## src/rtl/vec_sigmoid_pwl_stage.sv

```systemverilog
// Elementwise piecewise-linear sigmoid over a tile of signed fixed-point lanes.
// Two-stage elastic pipeline (classify, then evaluate) with a per-vector tile counter.
module vec_sigmoid_pwl_stage #(
  parameter int unsigned TILE_SIZE  = 4,
  parameter int unsigned DATA_WIDTH = 16,
  parameter int unsigned FRAC_BITS  = 8,
  parameter int unsigned D          = 256
) (
  input  logic                              clk,
  input  logic                              rst,
  input  logic                              clr,
  input  logic                              in_valid,
  output logic                              in_ready,
  input  logic [TILE_SIZE*DATA_WIDTH-1:0]   in_vec,
  output logic                              out_valid,
  input  logic                              out_ready,
  output logic [TILE_SIZE*DATA_WIDTH-1:0]   out_vec,
  output logic                              out_last,
  output logic [$clog2(D/TILE_SIZE)-1:0]    tile_idx
);

  localparam int unsigned AW      = DATA_WIDTH - 1;
  localparam int unsigned N_TILES = D / TILE_SIZE;
  localparam int unsigned IW      = $clog2(N_TILES);

  localparam logic [IW-1:0]         LAST_TILE = IW'(N_TILES - 1);
  localparam logic [AW-1:0]         MAG_MAX   = {AW{1'b1}};
  localparam logic [AW-1:0]         T_SAT     = AW'(5 << FRAC_BITS);
  localparam logic [AW-1:0]         T_HIGH    = AW'((19 << FRAC_BITS) >> 3);
  localparam logic [AW-1:0]         T_MID     = AW'(1 << FRAC_BITS);
  localparam logic [DATA_WIDTH-1:0] ONE       = DATA_WIDTH'(1 << FRAC_BITS);
  localparam logic [DATA_WIDTH-1:0] OFF_HIGH  = DATA_WIDTH'((27 << FRAC_BITS) >> 5);
  localparam logic [DATA_WIDTH-1:0] OFF_MID   = DATA_WIDTH'((5 << FRAC_BITS) >> 3);
  localparam logic [DATA_WIDTH-1:0] OFF_LOW   = DATA_WIDTH'(1 << (FRAC_BITS - 1));

  typedef enum logic [1:0] {SegLow, SegMid, SegHigh, SegSat} seg_e;

  logic                              s1_valid_q, s2_valid_q;
  logic [TILE_SIZE-1:0][AW-1:0]      s1_mag_q, mag_d;
  seg_e [TILE_SIZE-1:0]              s1_seg_q, seg_d;
  logic [TILE_SIZE-1:0]              s1_neg_q, neg_d;
  logic [TILE_SIZE*DATA_WIDTH-1:0]   out_vec_q, res_d;
  logic [IW-1:0]                     tile_q;
  logic                              s1_move, s1_load, in_fire, out_fire;

  assign s1_move  = !s2_valid_q || out_ready;
  assign s1_load  = !s1_valid_q || s1_move;
  assign in_ready = !rst && !clr && s1_load;
  assign in_fire  = in_valid && in_ready;
  assign out_fire = s2_valid_q && out_ready;

  assign out_valid = s2_valid_q;
  assign out_vec   = out_vec_q;
  assign tile_idx  = tile_q;
  assign out_last  = s2_valid_q && (tile_q == LAST_TILE);

  for (genvar l = 0; l < TILE_SIZE; l++) begin : g_lane
    logic [DATA_WIDTH-1:0] x, x_neg, y;

    assign x        = in_vec[l*DATA_WIDTH +: DATA_WIDTH];
    assign x_neg    = -x;
    assign neg_d[l] = x[DATA_WIDTH-1];
    // Negating the most negative value wraps back to negative; clamp it instead.
    assign mag_d[l] = !neg_d[l] ? x[AW-1:0] :
                      (x_neg[DATA_WIDTH-1] ? MAG_MAX : x_neg[AW-1:0]);
    assign seg_d[l] = (mag_d[l] >= T_SAT)  ? SegSat  :
                      (mag_d[l] >= T_HIGH) ? SegHigh :
                      (mag_d[l] >= T_MID)  ? SegMid  : SegLow;

    always_comb begin
      unique case (s1_seg_q[l])
        SegSat:  y = ONE;
        SegHigh: y = DATA_WIDTH'(s1_mag_q[l] >> 5) + OFF_HIGH;
        SegMid:  y = DATA_WIDTH'(s1_mag_q[l] >> 3) + OFF_MID;
        default: y = DATA_WIDTH'(s1_mag_q[l] >> 2) + OFF_LOW;
      endcase
    end

    // Sigmoid symmetry: s(-a) = 1 - s(a).
    assign res_d[l*DATA_WIDTH +: DATA_WIDTH] = s1_neg_q[l] ? ONE - y : y;
  end

  always_ff @(posedge clk or posedge rst) begin
    if (rst) begin
      s1_valid_q <= 1'b0;
      s2_valid_q <= 1'b0;
      s1_mag_q   <= '0;
      s1_seg_q   <= {TILE_SIZE{SegLow}};
      s1_neg_q   <= '0;
      out_vec_q  <= '0;
      tile_q     <= '0;
    end else if (clr) begin
      s1_valid_q <= 1'b0;
      s2_valid_q <= 1'b0;
      tile_q     <= '0;
    end else begin
      if (s1_load) begin
        s1_valid_q <= in_valid;
      end
      if (in_fire) begin
        s1_mag_q <= mag_d;
        s1_seg_q <= seg_d;
        s1_neg_q <= neg_d;
      end
      if (s1_move) begin
        s2_valid_q <= s1_valid_q;
      end
      if (s1_move && s1_valid_q) begin
        out_vec_q <= res_d;
      end
      if (out_fire) begin
        tile_q <= (tile_q == LAST_TILE) ? '0 : tile_q + 1'b1;
      end
    end
  end

endmodule

```

## config.mk

```make
export PLATFORM = ihp-sg13g2
export DESIGN_NAME = vec_sigmoid_pwl_stage
export DESIGN_NICKNAME = d
export VERILOG_FILES = /design/src/rtl/vec_sigmoid_pwl_stage.sv
export SDC_FILE = /design/constraint.sdc
export NUM_CORES = 1
export LEC_CHECK = 0
export ABC_AREA = 1
export BUFFER_PORTS_ARGS = -buffer_cell sg13g2_buf_2
export CORE_MARGIN = 20
export CORE_UTILIZATION = 45
export DETAILED_ROUTE_END_ITERATION = 7
export PLACE_DENSITY = 0.73
export SLEW_MARGIN = 40
export SYNTH_ARGS = -nofsm -noshare
export SYNTH_HDL_FRONTEND = slang
export SYNTH_SLANG_ARGS = --single-unit
```

## constraint.sdc

```tcl
create_clock -name clk -period 3.5 [get_ports clk]
set_clock_uncertainty 0.05 [all_clocks]
set_input_delay 0.7 -clock clk [delete_from_list [all_inputs] [get_ports clk]]
set_output_delay 0.7 -clock clk [all_outputs]
set_load 0.1 [all_outputs]
```

==> flow_summary.yaml, run 1 <==
run_status:
  outcome: "finished with violations"
  violations: "max-fanout violations"
finish:
  final_common_cell: "nand2_1"
  layout.nets: 1594
  most-common-layout-cells: "nand2_1, nor2_1, inv_1"
  final_core_util: 0.5380
  diodes: 0
  post_route_cells_drive_above_1_share: 0.1618
  nFillCells: 2138
  area_growth_pct: 17.20
clock_network:
  clk_pin_slew_ns: 0.02
  ctsResizeCount: 0
  ctsRootBufferMaster: "buf_8"
  hold_buffers: 0
  tritoncts: "done"
  cts_buffers: 49
  post-cts-setup-buffers: 0
  cts_max_path_buffers: 3
  h-tree-depth: 5
  clkLatencyLatePin_ns: 0.37
  cts.sinks: 132
global_routing:
  first_global_vias: 9198
  gr-usage-all-layers: 0.08618
  grt_antenna_before_repair: 0
  grt_pass1_wl_mm: 56.29
  grt_start_max_net_pins: 17
  grt_overflow_total: 0
detailed_routing:
  routed_wl_mm: 35.20
  wire_per_inst_um: 23.05
  first_pass_iters: 4
  antenna_left: 0
  vias: 8979
  detailroute.wirelength.metal4_um: 586
  routedLengthmetal2_mm: 16.61
  drc: 0
  route.metal3.wl_mm: 18.01
  drt-initial-drc-count: 305
  via_per_inst: 5.880
setup_path:
  criticalPathCategory: "input pin to register"
  end_kind: "register"
  slowest_stage: "buf_1"
  crit_arrival_ns: 2.27
  cp.required_ns: 3.70
  cp_cell_sequence: "buf_2, nor2_2, nand4_1, nor2_1, nand2_2, nor2_1, nand3_1, nor2_2, nand4_1, buf_1, inv_1, a21oi_1, a21oi_1, o21ai_1, nand2_1"
  max_stage_delay_ns: 0.18
  critPathMaxFanout: 8
  startpoint_type: "input pin"
floorplanning:
  n_tap_cell: 0
  pin_count: 142
  die_w_um: 232.6
  dieArea_mm2: 0.05412
  initial_core_util: 0.4591
  die_h_um: 232.6
  rows: 50
  core-area_mm2: 0.03638
sta:
  slew_headroom: 0.8637
  drv_fanout: 1
  hold_viol_final: 0
  fin_crit_ns: 2.074
  worst_slew_pin_slew_ns: 0.3417
  fin_crit_sh: 0.5926
  fmax_ghz: 0.4821
  slew_violations: 0
  rsz0062_at_grt: "false"
  tns_ns: 0
  setup_viol: 0
logic_synthesis:
  seq_area_frac_synth: 0.3872
  yosysUniqueCellTypes: 31
  synth_warnings: 1
  mappedNetlistNets: 1383
  netlist_area_mm2: 0.01670
  synth.avg_cell_area_um2: 12.71
  synth-seq-cells: 132
  syn_inst: 1314
placement:
  gpl.final_weighted_congestion: 0.5321
  port_buffers: 141
  dp_hpwl_mm: 28.68
worst_hold_path:
  hold_class: "register to register"
pwr:
  p_leak_nw: 1154
  ir_drop_mv: 5.647
  power_density_mw_per_mm2: 343.1
flow_run:
  maxCapViolCount: 0
state kept, by name, summed over array words and instances, names as in the netlist:
register and cells:
s1_neg_q 4, tile_idx 6, out_valid 1, s1_valid_q 1, s1_mag_q 52, s1_seg_q 8, out_vec 60
power breakdown:
| part | switching (mW) | internal (mW) |
|---|---|---|
| Sequential | 0.174 | 2.50 |
| Combinational | 1.61 | 0.540 |
| Clock | 0.544 | 1.36 |
critical path, delay by kind of cell:
family / cells / cell delay (ns)
AND/OR/NAND/NOR: 9 / 0.96
buffers and inverters: 3 / 0.35
AO/OA/AOI/OAI: 3 / 0.27
logic make-up (layout without fill, tap and decap cells):
group,after synthesis,after routing,synth area share
buf+inv,223,436,0.08508
simple gates,618,618,0.3020
flops,132,132,0.3872
xor+xnor,79,79,0.06867
mux,5,5,0.005433
compound gates,257,257,0.1516
Yosys cell counts (all sizes together):
master	instances	share of area
nand2b	5	0.0027
nor2b	11	0.0062
nand2	234	0.11
and2	1	0.00054
a221oi	20	0.017
o21ai	62	0.034
buf	55	0.028
nand3	76	0.041
dfrbpq	132	0.39
and3	6	0.0046
a22oi	29	0.019
nand3b	6	0.0046
xnor2	33	0.029
nor3	40	0.025
nor2	224	0.10
a21oi	135	0.073
mux2	5	0.0054
nand4	15	0.0098
inv	168	0.057
a21o	11	0.0084
xor2	46	0.040
cell type report:
cell class,count,area [um^2],share of cell area
clock buffers,49,1504,0.07685
multi-input cells,959,8813,0.4503
inverters,168,948.9,0.04848
repair buffers,215,1818,0.09289
flip-flops and latches,132,6467,0.3304
clock inverters,4,21.77,0.001112
path summary, 6_finish.rpt:
check,start,to,slack (ns),depth (start not counted)
min in group asynchronous,rst,s1_valid_q,0.67,2
worst max register to register,s1_seg_q[1],out_vec[13],1.47,14
worst min register to register,out_vec[43],out_vec[43],0.24,2
worst min-delay path,out_vec[43],out_vec[43],0.24,2
worst max-delay path,in_vec[17],s1_seg_q[3],1.43,15
max in group asynchronous,rst,s1_mag_q[33],1.95,5
per-stage QoR:
step	area, um^2	instances	hold slack, ns	power (mW)	setup slack, ns
global placement	18050	1474	0.2315	4.807	1.147
detailed placement	18050	1474	0.2353	4.834	1.055
CTS	19570	1527	0.2438	6.750	1.441
floorplan	16700	1314	0.2242	4.343	0.2864
finish	19570	1527	0.2395	6.715	1.426
global route	19570	1527	0.2575	7.019	1.200
metal layers:
layer / global-route usage / part of all wire / up-vias
Metal1: - / - / 4806
Metal3: 0.1593 / 0.51 / 114
Metal4: 0.0005632 / 0.017 / 0
Metal5: 0 / 0 / -
Metal2: 0.1871 / 0.47 / 4059
(Power assumes the default switching activity.)
==> run 2, diff against run 1 <==
- clock period: 3.5 -> 2 ns (I/O delays scaled with it)
==> flow_summary.yaml, run 2 (synthesized netlist as in run 1, its figures left out) <==
run_status:
  outcome: "finished with violations"
  violations: "max-fanout violations"
sta:
  fmax_ghz: 0.5428
  drv_fanout: 1
  setup_viol: 0
  worst_slew_pin_slew_ns: 0.3003
  slew_headroom: 0.8802
  fin_crit_ns: 1.842
  slew_violations: 0
  rsz0062_at_grt: "true"
  hold_viol_final: 0
  tns_ns: 0
  fin_crit_sh: 0.9212
clock_network:
  tritoncts: "done"
  h-tree-depth: 5
  cts.sinks: 132
  cts_buffers: 49
  ctsRootBufferMaster: "buf_8"
  clk_pin_slew_ns: 0.02
  cts_max_path_buffers: 3
  clkLatencyLatePin_ns: 0.37
global_routing:
  grt_antenna_before_repair: 0
  grt_pass1_wl_mm: 53.76
  grt_start_max_net_pins: 17
  grt_overflow_total: 0
  gr-usage-all-layers: 0.08193
  first_global_vias: 8965
setup_path:
  criticalPathCategory: "register to register"
  r2r_setup_slack_ns: 0.16
  crit_end: "out_vec[47]"
  crit_family: "simple AND/OR/NAND/NOR gates"
  worstReg2RegEnd: "out_vec[47]"
  startpoint: "s1_seg_q[4]"
  cp.required_ns: 2.20
  r2r-start: "s1_seg_q[4]"
  cp_num_cells: 14
  crit_arrival_ns: 2.04
  end_kind: "register"
  critPathMaxFanout: 8
  reg2reg_depth: 14
  slowest_stage: "dfrbpq_1"
  startpoint_type: "register"
  max_stage_delay_ns: 0.24
  critPathBufInv: 0
  cp_cell_sequence: "nor2_2, nand2_1, nand3_1, nor2_1, nand2_2, nor2_2, nand2_2, nor2_2, nand3_1, nand2_2, nand4_1, nor3_2, nand2b_1, nand2_1"
finish:
  largest_reg_flops: 60
  area_growth_pct: 18.68
  post_route_cells_drive_above_1_share: 0.1632
  most-common-layout-cells: "nand2_1, nor2_1, inv_1"
  nFillCells: 2115
  diodes: 0
  multi_input_area_mm2: 0.008827
  seq_area_mm2: 0.006467
  layout.nets: 1623
  final_common_cell: "nand2_1"
floorplanning:
  dieArea_mm2: 0.05412
  die_w_um: 232.6
  die_h_um: 232.6
  pin_count: 142
  n_tap_cell: 0
  core-area_mm2: 0.03638
  initial_core_util: 0.4591
  rows: 50
detailed_routing:
  vias: 9125
  first_pass_iters: 4
  drt-initial-drc-count: 434
  via_per_inst: 5.864
  wire_per_inst_um: 21.63
  drc: 0
  routed_wl_mm: 33.66
  antenna_left: 0
pwr:
  combPwrFrac: 0.320
  p_sw_frac: 0.3433
  p_int_mw: 7.708
  p_switching_mw: 4.030
  finalPower_mw: 11.74
  p_leak_nw: 1142
  p_seq_frac: 0.396
  clkPwrFrac: 0.284
  power_density_mw_per_mm2: 592.3
  ir_drop_mv: 11.05
placement:
  dp_hpwl_mm: 26.86
  port_buffers: 141
  gpl.final_weighted_congestion: 0.5343
worst_hold_path:
  hold_class: "input pin to register"
flow_run:
  maxCapViolCount: 0
[run 2: worst min path at each step]
stage,start,end,slack [ns],depth (start not counted)
floorplan,s1_mag_q[2],s1_mag_q[2],0.22,2
global placement,out_vec[27],out_vec[27],0.23,2
detailed placement,out_vec[12],out_vec[12],0.24,2
CTS,in_valid,s1_valid_q,0.15,3
global route,in_valid,s1_valid_q,0.17,3
finish,in_valid,s1_valid_q,0.18,3
[run 2: worst min-delay path: cells and delay by family]
kind,cells,cell delay (ns)
simple gates,2,0.10
buf+inv,1,0.06
[run 2: metrics by stage]
| stage | util | worst slack, ns | instances | hold slack (ns) | cell area [um^2] |
|---|---|---|---|---|---|
| floorplan | - | 0.004364 | 1314 | 0.2242 | 16710 |
| global placement | 0.5012 | 0.07441 | 1496 | 0.2323 | 18230 |
| detailed placement | 0.5012 | 0.01830 | 1496 | 0.2369 | 18230 |
| CTS | 0.5431 | 0.1086 | 1549 | 0.1480 | 19760 |
| global route | 0.5448 | -0.007797 | 1556 | 0.1741 | 19820 |
| finish | 0.5448 | 0.1575 | 1556 | 0.1788 | 19820 |
[run 2: what timing repair did]
item | CTS | global route
setup endpoints to repair | 0 | 9
hold buffers | 0 | 0
setup buffers | 0 | 7
resized for setup | 0 | 2
[run 2: power groups by stage]
| stage | logic, mW | clock network (mW) | registers, mW |
|---|---|---|---|
| finish | 3.75 | 3.33 | 4.65 |
| detailed placement | 3.73 | 0 | 4.68 |
| floorplan | 1.56 | 0 | 6.03 |
| CTS | 3.75 | 3.38 | 4.66 |
| global placement | 3.69 | 0 | 4.67 |
| global route | 4.03 | 3.50 | 4.71 |
[run 2: per-layer routing]
layer,share of wire,wire length (um),vias to the layer above,track usage
Metal4,0.027,916,0,0.0005632
Metal2,0.55,18590,4097,0.2102
Metal1,-,-,4873,-
Metal5,0,0,-,0
Metal3,0.42,14160,155,0.1261
[run 2: final cells by class]
type,instances,share of cell area
multi-input cells,959,0.4454
flip-flops and latches,132,0.3263
repair buffers,244,0.1034
clock buffers,49,0.07589
inverters,168,0.04797
clock inverters,4,0.001099
==> run 3, diff against run 2 <==
- CORE_UTILIZATION: 45 -> 40
- PLACE_DENSITY: 0.73 -> 0.67
==> flow_summary.yaml, run 3 (synthesized netlist as in run 1, its figures left out) <==
floorplanning:
  rows: 53
  die_w_um: 244.3
  core-area_mm2: 0.04087
  die_h_um: 244.3
  n_tap_cell: 0
  pin_count: 142
  dieArea_mm2: 0.05969
  initial_core_util: 0.4086
sta:
  fin_crit_sh: 0.9229
  setup_viol: 0
  holdWs_ns: 0.1500
  fin_crit_ns: 1.846
  worst_slew_pin_slew_ns: 0.3129
  fmax_ghz: 0.5418
  slew_headroom: 0.8752
  hold_viol_final: 0
  slew_violations: 0
  tns_ns: 0
  drv_fanout: 1
finish:
  largest_reg_flops: 60
  final_cells: 1568
  layout.nets: 1635
  area_growth_pct: 19.25
  final_common_cell: "nand2_1"
  nFillCells: 2475
  most-common-layout-cells: "nand2_1, nor2_1, inv_1"
  post_route_cells_drive_above_1_share: 0.1645
  multi_input_area_mm2: 0.008831
  diodes: 0
  seq_area_mm2: 0.006467
placement:
  dp_hpwl_mm: 27.74
  port_buffers: 141
  placed_cells: 1502
  gpl.final_weighted_congestion: 0.5065
setup_path:
  criticalPathCategory: "register to register"
  cp.required_ns: 2.20
  cp_cell_sequence: "o21ai_1, nand2_2, nor2_1, nor2_1, inv_1, nor2_1, a221oi_1, nand4_1, buf_1, nand2_1, nand2_1, nand3_1, nand2_1"
  r2r-start: "s1_mag_q[9]"
  reg2reg_depth: 13
  end_kind: "register"
  crit_family: "simple AND/OR/NAND/NOR gates"
  slowest_stage: "a221oi_1"
  critPathBufInv: 2
  worstReg2RegEnd: "out_vec[12]"
  startpoint_type: "register"
  crit_arrival_ns: 2.04
  critPathMaxFanout: 5
  r2r_setup_slack_ns: 0.15
  max_stage_delay_ns: 0.27
run_status:
  outcome: "finished with violations"
  violations: "max-fanout violations"
detailed_routing:
  wire_per_inst_um: 21.92
  drc: 0
  routedLengthmetal2_mm: 18.92
  detailroute.wirelength.metal4_um: 927
  vias: 9084
  first_pass_iters: 4
  routed_wl_mm: 34.37
  via_per_inst: 5.793
  drt-initial-drc-count: 411
  antenna_left: 0
  route.metal3.wl_mm: 14.53
clock_network:
  cts.sinks: 132
  h-tree-depth: 5
  clk_pin_slew_ns: 0.02
  clkLatencyLatePin_ns: 0.37
  ctsRootBufferMaster: "buf_8"
  cts_buffers: 49
  cts_max_path_buffers: 3
  tritoncts: "done"
worst_hold_path:
  hold_path_end: "out_valid"
  min_path_cells: 2
  hold_class: "input pin to register"
  hold_start: "clr"
global_routing:
  grt_overflow_total: 0
  grt_start_max_net_pins: 17
  first_global_vias: 8990
  grt_antenna_before_repair: 0
  gr-usage-all-layers: 0.07606
  grt_pass1_wl_mm: 54.68
pwr:
  p_int_mw: 7.718
  clkPwrFrac: 0.284
  ir_drop_mv: 19.83
  combPwrFrac: 0.320
  p_seq_frac: 0.395
  power_density_mw_per_mm2: 591.2
  p_sw_frac: 0.3443
  p_leak_nw: 1416
  p_switching_mw: 4.054
  finalPower_mw: 11.77
flow_run:
  maxCapViolCount: 0
==> run 3: changes by cell type in the layout (fill, tap and decap cells not counted), sizes merged <==
cell / previous run / this run
buf: 293 / 305
==> run 3: worst max-delay path by stage <==
stage,slack (ns),end,depth (start not counted),start
after floorplan,0.004,s1_mag_q[44],10,out_valid
after global placement,0.02,s1_seg_q[4],18,in_vec[33]
after detailed placement,-0.03,s1_seg_q[2],15,in_vec[17]
after CTS,0.1,out_vec[31],15,s1_seg_q[3]
after global routing,-0.08,out_vec[12],17,s1_seg_q[1]
final,0.15,out_vec[12],13,s1_mag_q[9]
==> run 3: power by group through the flow <==
stage | clock network [mW] | registers, mW | logic [mW]
final | 3.35 | 4.66 | 3.77
after floorplan | 0 | 6.03 | 1.56
after global placement | 0 | 4.67 | 3.71
after CTS | 3.39 | 4.67 | 3.76
after detailed placement | 0 | 4.69 | 3.74
after global routing | 3.53 | 4.72 | 4.07
==> run 3: cell type report <==
| type | count | share of cell area |
|---|---|---|
| clock buffer | 49 | 0.07553 |
| sequential | 132 | 0.3247 |
| multi-input combinational | 959 | 0.4434 |
| clock inverter | 4 | 0.001093 |
| inverter | 168 | 0.04774 |
| timing repair buffer | 256 | 0.1075 |
==> run 3: timing repair <==
action / CTS / global route
hold buffers: 0 / 0
setup buffers: 0 / 13
endpoints found under the setup margin: 0 / 10
resized for setup: 0 / 3
==> run 3: metrics by stage <==
| step | utilization | setup WS, ns | instance area, um^2 |
|---|---|---|---|
| 2_1_floorplan | - | 0.004364 | 16710 |
| 3_3_place_gp | 0.4473 | 0.01895 | 18280 |
| 3_5_place_dp | 0.4473 | -0.02537 | 18280 |
| 4_1_cts | 0.4847 | 0.09574 | 19810 |
| 5_1_grt | 0.4873 | -0.07984 | 19910 |
| 6_report | 0.4873 | 0.1542 | 19910 |
==> run 3: metal layers <==
metal,global-route usage,share of wire,vias up
Metal1,-,-,4904
Metal2,0.1917,0.55,4016
Metal3,0.1191,0.42,164
Metal4,0.001107,0.027,0
Metal5,0,0,-
